==> src/rtl/hazard_ctrl_pkg.sv <==
// hazard_ctrl_pkg: shared pipeline hazard-control types and constants.
package hazard_ctrl_pkg;
  localparam int CNT_W = 16;
  typedef enum logic [2:0] {RUN, FLUSH, MEMWAIT, HALT, STEP} state_t;
  typedef struct packed {
    logic fe;
    logic dc;
    logic ex;
    logic me;
    logic wb;
  } stall_t;
  localparam stall_t ST_NONE = 5'b00000;
  localparam stall_t ST_MEM  = 5'b11110;
  localparam stall_t ST_LU   = 5'b11000;
  localparam stall_t ST_ALL  = 5'b11111;
  function automatic logic [CNT_W-1:0] sat_inc(input logic [CNT_W-1:0] v);
    return &v ? v : v + CNT_W'(1);
  endfunction
endpackage

==> src/rtl/hazard_detect.sv <==
// hazard_detect: combinational load-use comparator between execute and decode.
module hazard_detect (
  input  logic       ex_v,
  input  logic       ex_is_load,
  input  logic [4:0] ex_rd,
  input  logic       dc_v,
  input  logic [4:0] dc_rs1,
  input  logic [4:0] dc_rs2,
  output logic       load_use
);
  assign load_use = ex_v & ex_is_load & dc_v & (ex_rd != 5'd0) &
                    ((ex_rd == dc_rs1) | (ex_rd == dc_rs2));
endmodule

==> src/rtl/hazard_ctrl.sv <==
// hazard_ctrl: pipeline stall/flush/debug-halt controller.
// Outputs decode the registered state plus current inputs; all are forced low in reset.
module hazard_ctrl
  import hazard_ctrl_pkg::*;
(
  input  logic             clk,
  input  logic             rst_n,
  input  logic             dc_v,
  input  logic [4:0]       dc_rs1,
  input  logic [4:0]       dc_rs2,
  input  logic             ex_v,
  input  logic             ex_is_load,
  input  logic [4:0]       ex_rd,
  input  logic             ex_taken,
  input  logic             mem_req,
  input  logic             mem_ack,
  input  logic             dbg_halt,
  input  logic             dbg_step,
  output logic             s_fe,
  output logic             s_dc,
  output logic             s_ex,
  output logic             s_me,
  output logic             s_wb,
  output logic             flush,
  output logic             halted,
  output logic [CNT_W-1:0] stall_cnt
);
  state_t state, nxt;
  stall_t st;
  logic fl, hl, load_use, mw, from_step, nxt_step;
  hazard_detect u_detect (
    .ex_v(ex_v),
    .ex_is_load(ex_is_load),
    .ex_rd(ex_rd),
    .dc_v(dc_v),
    .dc_rs1(dc_rs1),
    .dc_rs2(dc_rs2),
    .load_use(load_use)
  );
  assign mw = mem_req & ~mem_ack;
  // from_step remembers that a memory wait began during a single step, so the ack returns to HALT
  always_comb begin
    nxt = state;
    nxt_step = from_step;
    st = ST_NONE;
    fl = 1'b0;
    hl = 1'b0;
    case (state)
      RUN:
        if (mw) begin
          st = ST_MEM;
          nxt = MEMWAIT;
          nxt_step = 1'b0;
        end else if (ex_taken) begin
          fl = 1'b1;
          nxt = FLUSH;
        end else if (load_use) st = ST_LU;
        else if (dbg_halt) nxt = HALT;
      FLUSH: begin
        fl = 1'b1;
        nxt = RUN;
      end
      MEMWAIT:
        if (mem_ack) nxt = (from_step && dbg_halt) ? HALT : RUN;
        else st = ST_MEM;
      HALT: begin
        st = ST_ALL;
        hl = 1'b1;
        nxt = !dbg_halt ? RUN : dbg_step ? STEP : HALT;
      end
      STEP:
        if (mw) begin
          st = ST_MEM;
          nxt = MEMWAIT;
          nxt_step = 1'b1;
        end else nxt = dbg_halt ? HALT : RUN;
      default: nxt = RUN;
    endcase
  end
  assign {s_fe, s_dc, s_ex, s_me, s_wb} = rst_n ? st : ST_NONE;
  assign flush = rst_n & fl;
  assign halted = rst_n & hl;
  always_ff @(posedge clk or negedge rst_n) begin
    if (!rst_n) begin
      state <= RUN;
      from_step <= 1'b0;
      stall_cnt <= '0;
    end else begin
      state <= nxt;
      from_step <= nxt_step;
      if (st.fe) stall_cnt <= sat_inc(stall_cnt);
    end
  end
endmodule

==> config.mk <==
export PLATFORM = asap7
export DESIGN_NAME = hazard_ctrl
export DESIGN_NICKNAME = d
export VERILOG_FILES = /design/src/rtl/hazard_ctrl_pkg.sv /design/src/rtl/hazard_detect.sv /design/src/rtl/hazard_ctrl.sv
export SDC_FILE = /design/constraint.sdc
export NUM_CORES = 1
export LEC_CHECK = 0
export BUFFER_PORTS_ARGS = -buffer_cell BUFx2_ASAP7_75t_R
export CORE_MARGIN = 1
export CORE_UTILIZATION = 55
export CORNER = BC
export DETAILED_ROUTE_END_ITERATION = 8
export GPL_TIMING_DRIVEN = 0
export PLACE_DENSITY = 0.86
export REMOVE_ABC_BUFFERS = 1
export SKIP_CTS_REPAIR_TIMING = 1
export SYNTH_ARGS = -nofsm -noshare
export SYNTH_HDL_FRONTEND = slang
export SYNTH_HIERARCHICAL = 1
export SYNTH_MINIMUM_KEEP_SIZE = 0
export SYNTH_SLANG_ARGS = --single-unit
==> constraint.sdc <==
# times in ps, capacitances in fF
create_clock -name clk -period 665 [get_ports clk]
set_clock_uncertainty 5 [all_clocks]
set_input_delay 33.25 -clock clk [delete_from_list [all_inputs] [get_ports clk]]
set_output_delay 33.25 -clock clk [all_outputs]
set_load 2 [all_outputs]
---- Word level (Yosys, flattened, before mapping) ----
Cells that the tools add are included.
W data, S select, Z words.
word-level totals
  flip-flop bits (word level) ............. 20
  input port bits ......................... 25
  output and inout port bits .............. 23
  logic and storage cells ................. 58
cells by class
  add/sub/neg operators ................... 1
  equality and inequality tests ........... 11
  muxes and demuxes ....................... 25
  bitwise gates (word level) .............. 10
  reductions and logical operators ........ 8
operator list
  kind                     count
  $mux W5                  6
  $mux W3                  7
  $pmux W5 S4              1
  $add A16 B1 Y16 const B  1
  $reduce_and A16 Y1       1
  $pmux W3 S4              1
  $eq A5 B5 Y1             2
  $ne A4 B4 Y1 const B     2
  $and A1 B1 Y1            7
  $eq A3 B2 Y1 const B     2
  $mux W2                  3
  $ne A2 B2 Y1 const B     3
  $reduce_and A3 Y1        2
  $mux W1                  5
  $reduce_bool A5 Y1       1
  $pmux W1 S2              2
  $eq A3 B1 Y1 const B     1
  $eq A3 B3 Y1 const B     1
  $logic_not A3 Y1         1
  $not A1 Y1               2
  $reduce_and A2 Y1        1
  $reduce_bool A2 Y1       1
  $logic_and A1 B1 Y1      1
  $or A1 B1 Y1             1

---- Logic depth before layout (Yosys ltp) ----
Gate-level depths: netlist of the first run.
  depth after elaboration ................. 9
  mapped depth ............................ 8
  mapped depth without buffers ............ 7

---- Hierarchy ----
The synthesis of the first run kept the hierarchy.
by module, submodules not included
  module         times used  cells each  area each (um^2)  seq. area each (um^2)
  hazard_ctrl    1           115         16.548            7.582
  hazard_detect  1           15          2.216             0.000

---- Worst setup path after synthesis of the first run ----
Ideal clock, no wire load.
  kind .................................... flip-flop to flip-flop
  start point ............................. register stall_cnt[1]
  end point ............................... register stall_cnt[14]
  setup time .............................. 15.3 ps
  data arrival time ....................... 211.8 ps
  required time ........................... 644.7 ps
  slack ................................... 432.8 ps
  stages on the path, launching flop included .. 8
  buffers on the path ..................... 2
  period minus slack after synthesis ...... 232.2 ps
  path through ............................ DFFASRHQNx1 > OR5x1 > OR4x1 > BUFx6f > OAI22x1 > BUFx6f > OR4x2 > XNOR2x1
on the way
  longest elaborated chain between the ends .. 3
  elaborated cells between the ends (all ways) .. 4
  those cells by class .................... add/sub: 1; bitwise: 1; reduce/logical: 2
ends and longest elaborated chain
  what                                                                     line               RTL
  start, declared                                                          hazard_ctrl.sv:26  output logic [CNT_W-1:0] stall_cnt
  start signal, assigned                                                   hazard_ctrl.sv:91  if (st.fe) stall_cnt <= sat_inc(stall_cnt);
  parallel branches: the longest is 3 deep, another holds $add A16 B1 Y16  --
Parallel ways; which one is timed is not known.
A chain may end at the register's enable or synchronous reset.

---- Worst setup path in the final report of the first run ----
  start point ............................. register stall_cnt[1]
  end point ............................... register stall_cnt[13]
Same word-level chain as after synthesis.

==> results of run 1 <==
-- cells by family after synthesis --
family,synth area share [%]
AND/OR/NAND/NOR,20.7
buffers and inverters,8.70
XOR/XNOR,19.6
flip-flops,40.4
AO/OA/AOI/OAI,10.4
other,0.233
-- power groups by stage --
stage          clock [mW]  sequential (mW)  combinational (mW)
2_1_floorplan           0           0.0683              0.0693
3_5_place_dp            0           0.0702              0.0930
4_1_cts            0.0273           0.0689              0.0934
3_3_place_gp            0           0.0697              0.0916
5_1_grt            0.0284           0.0700              0.0972
6_report           0.0270           0.0691              0.0930
-- cells in the final DEF (no fill, tap or decap) --
| cell type | n |
|---|---|
| OAI21x1 | 3 |
| AND5x1 | 3 |
| TIEHIx1 | 20 |
| AO33x2 | 1 |
| OA211x2 | 1 |
| AOI22x1 | 1 |
| DFFASRHQNx1 | 20 |
| NAND2x1 | 3 |
| OAI22x1 | 1 |
| OR3x1 | 6 |
| AO32x1 | 1 |
| AO221x1 | 1 |
| XNOR2x2 | 12 |
| NOR2x1 | 3 |
| OR4x2 | 1 |
| OR5x1 | 4 |
| BUFx8 | 1 |
| AOI21x1 | 1 |
| OR4x1 | 7 |
| AND4x1 | 3 |
| XNOR2x1 | 10 |
| AO21x1 | 3 |
| INVx1 | 24 |
| BUFx2 | 52 |
| AND3x1 | 5 |
| OA21x2 | 4 |
| AND2x2 | 5 |
-- through the flow --
stage / hold WS, ps / setup slack (ps) / power (mW) / instances / util, %
2_1_floorplan: 11.3 / 413 / 0.138 / 143 / -
4_1_cts: 0.822 / 389 / 0.190 / 236 / 73.4
3_5_place_dp: 34.7 / 393 / 0.163 / 232 / 72.2
6_report: 5.17 / 388 / 0.189 / 238 / 73.9
3_3_place_gp: 34.5 / 396 / 0.161 / 232 / 72.2
5_1_grt: 4.34 / 381 / 0.196 / 238 / 73.9
-- worst register-to-register path: cells and delay by family, from the launching register on --
kind | cells | stage delay (ps)
compound gates | 1 | 53
xor+xnor | 1 | 21
flops | 1 | 59
simple gates | 3 | 126
-- final cells by class --
type | count | area [sq um]
Clock buffer | 4 | 0.394
Fill cell | 158 | 8.56
Inverter | 24 | 1.05
Multi-Input combinational cell | 79 | 9.51
Sequential cell | 20 | 7.58
Tap cell | 42 | 1.22
Tie cell | 20 | 0.875
Timing Repair Buffer | 49 | 3.57
-- worst min-delay path by stage --
stage / startpoint / end / slack, ps / cells after the start
6_report: dbg_halt / state[2]$_DFFE_PN0P_ / 5 / 2
5_1_grt: dbg_halt / state[2]$_DFFE_PN0P_ / 4 / 2
4_1_cts: dbg_step / state[2]$_DFFE_PN0P_ / 0.8 / 2
3_5_place_dp: stall_cnt[15]$_DFFE_PN0P_ / stall_cnt[15]$_DFFE_PN0P_ / 35 / 1
3_3_place_gp: stall_cnt[15]$_DFFE_PN0P_ / stall_cnt[15]$_DFFE_PN0P_ / 35 / 1
2_1_floorplan: rst_n / from_step$_DFFE_PN0P_ / 11 / 0
-- sequential cells by signal (all words and copies together) (netlist names) --
register and flops:
from_step 1, state 3, stall_cnt 16
-- routing by layer --
| metal | vias to the layer above | global-route usage [%] | wire (microns) |
|---|---|---|---|
| M7 | - | 0 | 0 |
| M6 | 0 | 0 | 0 |
| M5 | 0 | 3.10 | 19 |
| M4 | 23 | 3.54 | 42 |
| M3 | 94 | 16.6 | 188 |
| M2 | 710 | 15.4 | 114 |
| M1 | 538 | - | - |
==> impl_metrics.toml, run 1 <==
[sta]
finalCritPeriodShare_pct = 41.6
max_freq_mhz = 3620
grt_setup_unrepaired = "false"
slew_violations = 0
finalSetupTns_ps = 0
hold_violations = 0
max-slew-margin-rel_pct = 72.7
period_minus_slack_ps = 277
setup_viol = 0
worst_pin_slew_ps = 87.5

[detailed_routing]
drt_iter0_drc = 18
drt-total-wl_microns = 364
first_pass_iters = 3
wl_per_cell_microns = 1.53
avgViaCountPerCell = 5.74
drc_errors = 0
num_vias = 1365
detail-route-antenna-nets = 0

[power_and_ir_drop]
power_frac_seq_pct = 36.5
switchingPower_mw = 0.0727
power_leakage_nw = 12.8
p_clk_share_pct = 14.3
cell_internal_pwr_mw = 0.116
p_sw_share_pct = 38.4
power_density_nw_per_um2 = 7810
combPwrFrac_pct = 49.2
ir_drop_uv = 6350

[final_layout]
n_antenna_cell = 0
fin_area_sq_um = 24.2
num-nets-final = 222
drive_above_1_share_pct = 39.3
syn2layout_area_growth_pct = 29.0

[cts]
cts_max_level = 1
cts_buffer_depth = 2
numCtsBuffers = 3
clkSinkCount = 20
cts_root_buffer = "BUFx2"
insertion_delay_ps = 34
clk_pin_slew_worst_paths_ps = 26
cts_tree = "built"

[synthesis]
synth_area_leader_cell = "DFFASRHQNx1"
syn_area_per_cell_sq_um = 0.144
syn_inst = 130
async_flop_share_pct = 100
ys_types = 27
synth_area_leaders = "DFFASRHQNx1, XNOR2x2, XNOR2x1"
seq_area_frac_synth_pct = 40.4
syn_area_sq_um = 18.8
synth-seq-cells = 20
yosysMostFrequentCell = "INVx1"
yosysTopAreaCellShare_pct = 40.4
synth_common_cells = "INVx1, DFFASRHQNx1, XNOR2x2, XNOR2x1, OR4x1"
yosys_warnings = 33
ys.flop_type = "DFFASRHQNx1"

[setup_path]
cp_common_cell = "OR5x1"
r2r-start = "stall_cnt[1]$_DFFE_PN0P_"
critPathLaunchType = "flip-flop"
path_cells = "OR5x1, OR4x1, OAI22x1, OR5x1, XNOR2x2"
endpoint = "stall_cnt[13]$_DFFE_PN0P_"
cp.arrival_ps = 293
cp.required_ps = 682
path_depth = 5
critical_path_class = "reg2reg"
timing.rr.end = "stall_cnt[13]$_DFFE_PN0P_"
path_max_fanout = 15
endpoint_kind = "flip-flop"
crit_slowest_cell = "DFFASRHQNx1"
crit_buf_inv = 0
slowest_delay_ps = 59
regToRegSetupSlack_ps = 388
worst_path_dominant_cell_family = "simple AND/OR/NAND/NOR gates"
critPathLaunch = "stall_cnt[1]$_DFFE_PN0P_"
rr_worst_depth = 5

[global_route]
grt_pass1_wl_microns = 609
overflow = 0
grt_max_degree = 25
grt_pass1_vias = 1401
groute.usage.overall_pct = 7.85

[placed_design]
placed_area_sq_um = 23.7
gp_congestion = 0.519
dp_hpwl_microns = 302
port_buffers = 47

[floorplan]
rows = 21
dieArea_sq_um = 61.5
die_x_microns = 7.84
ios = 48
core-area_sq_um = 32.8
dieHeight_microns = 7.84
initial_core_util_pct = 57.3

[worst_hold_path]
min_path_type = "in2reg"

[run_status]
status = "complete, no violations"

[run]
cap_viol_max_count = 0
Power figures use the tool's default switching activity.
==> run 2, diff against run 1 <==
--- a/config.mk
+++ b/config.mk
@@ -5,13 +5,14 @@
 export SDC_FILE = /design/constraint.sdc
 export NUM_CORES = 1
 export LEC_CHECK = 0
+export ABC_AREA = 1
 export BUFFER_PORTS_ARGS = -buffer_cell BUFx2_ASAP7_75t_R
 export CORE_MARGIN = 1
 export CORE_UTILIZATION = 55
 export CORNER = BC
 export DETAILED_ROUTE_END_ITERATION = 8
 export GPL_TIMING_DRIVEN = 0
-export PLACE_DENSITY = 0.86
+export PLACE_DENSITY = 0.82
 export REMOVE_ABC_BUFFERS = 1
 export SKIP_CTS_REPAIR_TIMING = 1
 export SYNTH_ARGS = -nofsm -noshare
==> constraint.sdc (replaced) <==
# times in ps, capacitances in fF
create_clock -name clk -period 270 [get_ports clk]
set_clock_uncertainty 5 [all_clocks]
set_input_delay 13.5 -clock clk [delete_from_list [all_inputs] [get_ports clk]]
set_output_delay 13.5 -clock clk [all_outputs]
set_load 2 [all_outputs]
==> run 2 against run 1 <==
Sequential share of layout area down 7.2 points. Register-to-register slack worse by 360 ps. Clock-buffer cell count unchanged. Routed wire length up 20%. Flip-flop and latch count unchanged. Via count up 28%. Global-route usage down 0.81 points. Sequential power up 110%. Synthesized area up 38%. Design area up 30%. Combinational power rose to 3.1 times the previous value. Synthesized cell count up 49%.
==> impl_metrics.toml, run 2 <==
[power_and_ir_drop]
cell_internal_pwr_mw = 0.264
power_frac_seq_pct = 28.4
switchingPower_mw = 0.236
p_clk_share_pct = 13.4
power_density_nw_per_um2 = 15900
p_sw_share_pct = 47.2
power_leakage_nw = 17.7
combPwrFrac_pct = 58.3
ir_drop_uv = 3810

[sta]
period_minus_slack_ps = 242
finalSetupTns_ps = 0
max_freq_mhz = 4120
setup_viol = 0
slew_violations = 0
max-slew-margin-rel_pct = 60.1
finalCritPeriodShare_pct = 89.8
worst_pin_slew_ps = 128
grt_setup_unrepaired = "false"
hold_violations = 0

[placed_design]
gp_congestion = 0.524
dpl.cell_count = 303
port_buffers = 47
dp_hpwl_microns = 347

[detailed_routing]
detail-route-antenna-nets = 0
drc_errors = 0
drt-total-wl_microns = 435
first_pass_iters = 2
drt_iter0_drc = 35
num_vias = 1744
avgViaCountPerCell = 5.57
wl_per_cell_microns = 1.39

[cts]
cts_max_level = 1
clkSinkCount = 20
insertion_delay_ps = 35
numCtsBuffers = 3
cts_root_buffer = "BUFx2"
clk_pin_slew_worst_paths_ps = 26
cts_buffer_depth = 2
cts_tree = "built"

[floorplan]
dieHeight_microns = 8.87
dieArea_sq_um = 78.7
initial_core_util_pct = 56.5
ios = 48
rows = 25
core-area_sq_um = 45.9
die_x_microns = 8.87

[final_layout]
largest_reg_flops = 16
final_core_util_pct = 68.5
n_antenna_cell = 0
final_common_cell = "BUFx2"
drive_above_1_share_pct = 38.4
syn2layout_area_growth_pct = 21.2
regMostFlops = "stall_cnt"
largestRegisters = "stall_cnt: 16 flops, state: 3 flops, from_step: 1 flops"
layout.cells.non_filler = 313
num-nets-final = 289
layout_common_cells = "BUFx2, NAND2x1, INVx1"

[setup_path]
cp.required_ps = 287
endpoint_kind = "flip-flop"
critical_path_class = "reg2reg"
cp.arrival_ps = 259
path_max_fanout = 9
rr_worst_depth = 5
critPathLaunchType = "flip-flop"

[synthesis]
ys_types = 27
yosysMostFrequentCell = "NAND2x1"
syn_area_sq_um = 26.0
synth_area_leader_cell = "DFFASRHQNx1"
synth_area_leaders = "DFFASRHQNx1, XOR2x2, NAND2x1"
syn_area_per_cell_sq_um = 0.134
syn_inst = 194
ys.flop_type = "DFFASRHQNx1"
synth_common_cells = "NAND2x1, INVx1, DFFASRHQNx1, OAI21x1, XOR2x2"
yosysTopAreaCellShare_pct = 29.2
yosys_warnings = 33
seq_area_frac_synth_pct = 29.2
async_flop_share_pct = 100
synth-seq-cells = 20

[global_route]
overflow = 0
grt_pass1_vias = 1720
grt_pass1_wl_microns = 713
groute.usage.overall_pct = 7.03
grt_max_degree = 25

[run]
cap_viol_max_count = 0

[worst_hold_path]
min_path_type = "in2reg"
hold_depth = 4

[run_status]
status = "complete, no violations"
## run 2: logic make-up after synthesis
group                     Yosys count  share of synthesized area (%)
buffers and inverters              34                           8.76
other                               1                          0.168
AOI/OAI and AO/OA                  30                           13.4
DFF                                20                           29.2
xor gates and xnor gates           25                           15.6
and+or+nand+nor                    84                           32.9
## run 2: path summary, 6_finish.rpt
check	slack, ps	from	end
hold reg to reg	32	stall_cnt[15]$_DFFE_PN0P_	stall_cnt[15]$_DFFE_PN0P_
setup / recovery	28	state[0]$_DFFE_PN0P_	stall_cnt[6]$_DFFE_PN0P_
min in group asynchronous	8	rst_n	stall_cnt[14]$_DFFE_PN0P_
setup reg to reg	28	state[0]$_DFFE_PN0P_	stall_cnt[6]$_DFFE_PN0P_
hold / removal	2	dbg_halt	state[1]$_DFFE_PN0P_
max in group asynchronous	234	rst_n	stall_cnt[15]$_DFFE_PN0P_
## run 2: layer usage
layer	vias up	global-route usage, %	routed length, microns
M3	94	15.0	220
M1	715	-	-
M4	21	3.54	46
M7	-	0	0
M5	0	2.55	17
M2	914	13.1	150
M6	0	0	0
## run 2: area by class of cell
type / instances / area (sq um)
well taps: 50 / 1.46
fillers: 280 / 14.4
tie cells: 20 / 0.875
repair buffers: 53 / 3.86
multi-input cells: 139 / 16.1
inverters: 27 / 1.24
flip-flops and latches: 20 / 7.58
clock buffers: 4 / 0.394
## run 2: power by group through the flow
stage | logic, mW | clock network [mW] | registers (mW)
after floorplan | 0.234 | 0 | 0.141
after global placement | 0.288 | 0 | 0.144
after detailed placement | 0.289 | 0 | 0.145
after CTS | 0.290 | 0.0676 | 0.142
after global routing | 0.304 | 0.0712 | 0.144
final | 0.291 | 0.0669 | 0.142
## run 2: through the flow
step	total power [mW]	hold slack (ps)	instance area (sq um)	setup WS (ps)
6_report	0.500	2.12	31.5	27.5
3_3_place_gp	0.432	20.8	30.6	23.7
2_1_floorplan	0.375	-8.40	25.8	54.1
5_1_grt	0.519	1.09	31.5	20.6
3_5_place_dp	0.434	21.2	30.6	21.9
4_1_cts	0.500	-18.6	31.0	28.6
## run 2: worst max-delay path, stage by stage, from the launching register on
cell and delay, ps:
DFFASRHQNx1 63, AND3x2 35, AOI211x1 62, NOR2x2 36, NAND2x1 16, NAND2x2 9
==> run 3, diff against run 2 <==
--- a/config.mk
+++ b/config.mk
@@ -12,6 +12,7 @@
 export CORNER = BC
 export DETAILED_ROUTE_END_ITERATION = 8
 export GPL_TIMING_DRIVEN = 0
+export HOLD_SLACK_MARGIN = 3.0
 export PLACE_DENSITY = 0.82
 export REMOVE_ABC_BUFFERS = 1
 export SKIP_CTS_REPAIR_TIMING = 1
==> run 3 against run 2 <==
Design area increased by 0.46%. Power increased by 0.15%. First-iteration DRC count decreased by 8.6%. Non-clock buffer count increased by 2. Critical path depth unchanged. Flip-flop and latch count unchanged. Largest power group unchanged.
==> impl_metrics.toml, run 3 (same netlist as run 2, synthesis figures left out) <==
[detailed_routing]
detail-route-antenna-nets = 0
first_pass_iters = 2
drc_errors = 0
wl_per_cell_microns = 1.38
drt_iter0_drc = 32
drt-total-wl_microns = 436
wl_m3_microns = 221
avgViaCountPerCell = 5.55
num_vias = 1747
dr_wl_m4_microns = 45
detail_route.wirelength.m2_microns = 152

[cts]
cts_root_buffer = "BUFx2"
cts_tree = "built"
cts_max_level = 1
insertion_delay_ps = 35
numCtsBuffers = 3
clkSinkCount = 20
cts_buffer_depth = 2
clk_pin_slew_worst_paths_ps = 26

[setup_path]
critPathLaunchType = "flip-flop"
regToRegSetupSlack_ps = 27
cp.arrival_ps = 260
r2r-start = "state[0]$_DFFE_PN0P_"
cp.required_ps = 287
path_max_fanout = 9
critical_path_class = "reg2reg"
critPathLaunch = "state[0]$_DFFE_PN0P_"
rr_worst_depth = 5
endpoint_kind = "flip-flop"
endpoint = "stall_cnt[6]$_DFFE_PN0P_"
timing.rr.end = "stall_cnt[6]$_DFFE_PN0P_"

[power_and_ir_drop]
cell_internal_pwr_mw = 0.264
power_density_nw_per_um2 = 15800
switchingPower_mw = 0.236
p_clk_share_pct = 13.3
power_leakage_nw = 17.8
power_frac_seq_pct = 28.3
combPwrFrac_pct = 58.3
p_sw_share_pct = 47.2
ir_drop_uv = 3800

[final_layout]
syn2layout_area_growth_pct = 21.8
drive_above_1_share_pct = 38.9
num-nets-final = 291
largest_reg_flops = 16
regMostFlops = "stall_cnt"
final_common_cell = "BUFx2"
largestRegisters = "stall_cnt: 16 flops, state: 3 flops, from_step: 1 flops"
layout_common_cells = "BUFx2, NAND2x1, INVx1"
n_antenna_cell = 0

[worst_hold_path]
min_path_type = "in2reg"
hold_start = "ex_taken"

[placed_design]
port_buffers = 47
dp_slack_ps = 21.9
dp_hpwl_microns = 347
gp_congestion = 0.524

[sta]
slew_violations = 0
period_minus_slack_ps = 243
finalSetupTns_ps = 0
grt_setup_unrepaired = "false"
max-slew-margin-rel_pct = 59.9
max_freq_mhz = 4110
worst_slack_ps = 26.9
hold_violations = 0
finalCritPeriodShare_pct = 90.0
worst_pin_slew_ps = 128
setup_viol = 0

[floorplan]
dieHeight_microns = 8.87
ios = 48
initial_core_util_pct = 56.5
core-area_sq_um = 45.9
rows = 25
dieArea_sq_um = 78.7
die_x_microns = 8.87

[global_route]
groute.usage.overall_pct = 7.03
grt_pass1_vias = 1720
grt_pass1_wl_microns = 713
overflow = 0
grt_max_degree = 25

[run]
cap_viol_max_count = 0

[run_status]
status = "complete, no violations"
## run 3: worst min-delay path by stage
stage | end | slack, ps | cells after the start
final | state[1]$_DFFE_PN0P_ | 5 | 4
after global routing | state[1]$_DFFE_PN0P_ | 5 | 4
after CTS | stall_cnt[14]$_DFFE_PN0P_ | -19 | 1
after detailed placement | stall_cnt[4]$_DFFE_PN0P_ | 21 | 1
after global placement | stall_cnt[5]$_DFFE_PN0P_ | 21 | 1
after floorplan | from_step$_DFFE_PN0P_ | -8 | 0
## run 3: layer usage
metal | share of wire (%) | global-route usage, % | vias to the layer above
M1 | - | - | 719
M2 | 35 | 13.1 | 918
M3 | 51 | 15.0 | 89
M4 | 10 | 3.54 | 21
M5 | 3.9 | 2.55 | 0
M6 | 0 | 0 | 0
M7 | 0 | 0 | -
## run 3: final cells by class
type | count | area (sq um)
tap | 50 | 1.46
inverter | 27 | 1.24
clock buffer | 4 | 0.394
tie | 20 | 0.875
sequential | 20 | 7.58
multi-input combinational | 139 | 16.1
timing repair buffer | 55 | 4.01
fill | 278 | 14.3
## run 3: critical path: stages, from the launching register on
cell	delay (ps)
DFFASRHQNx1	63
AND3x2	35
AOI211x1	62
NOR2x2	36
NAND2x1	16
NAND2x2	9
## run 3: power groups by stage
stage	clock [mW]	combinational, mW	sequential [mW]
global route	0.0712	0.304	0.144
global placement	0	0.288	0.144
CTS	0.0676	0.290	0.142
detailed placement	0	0.289	0.145
finish	0.0668	0.292	0.142
floorplan	0	0.234	0.141
## run 3: through the flow
stage	hold WS [ps]	cell area [sq um]	cells	power (mW)	utilization, %
2_1_floorplan	-8.40	25.8	206	0.375	-
3_3_place_gp	20.8	30.6	303	0.432	66.7
3_5_place_dp	21.2	30.6	303	0.434	66.7
4_1_cts	-18.6	31.0	307	0.500	67.6
5_1_grt	4.52	31.6	315	0.519	68.9
6_report	4.55	31.6	315	0.501	68.9
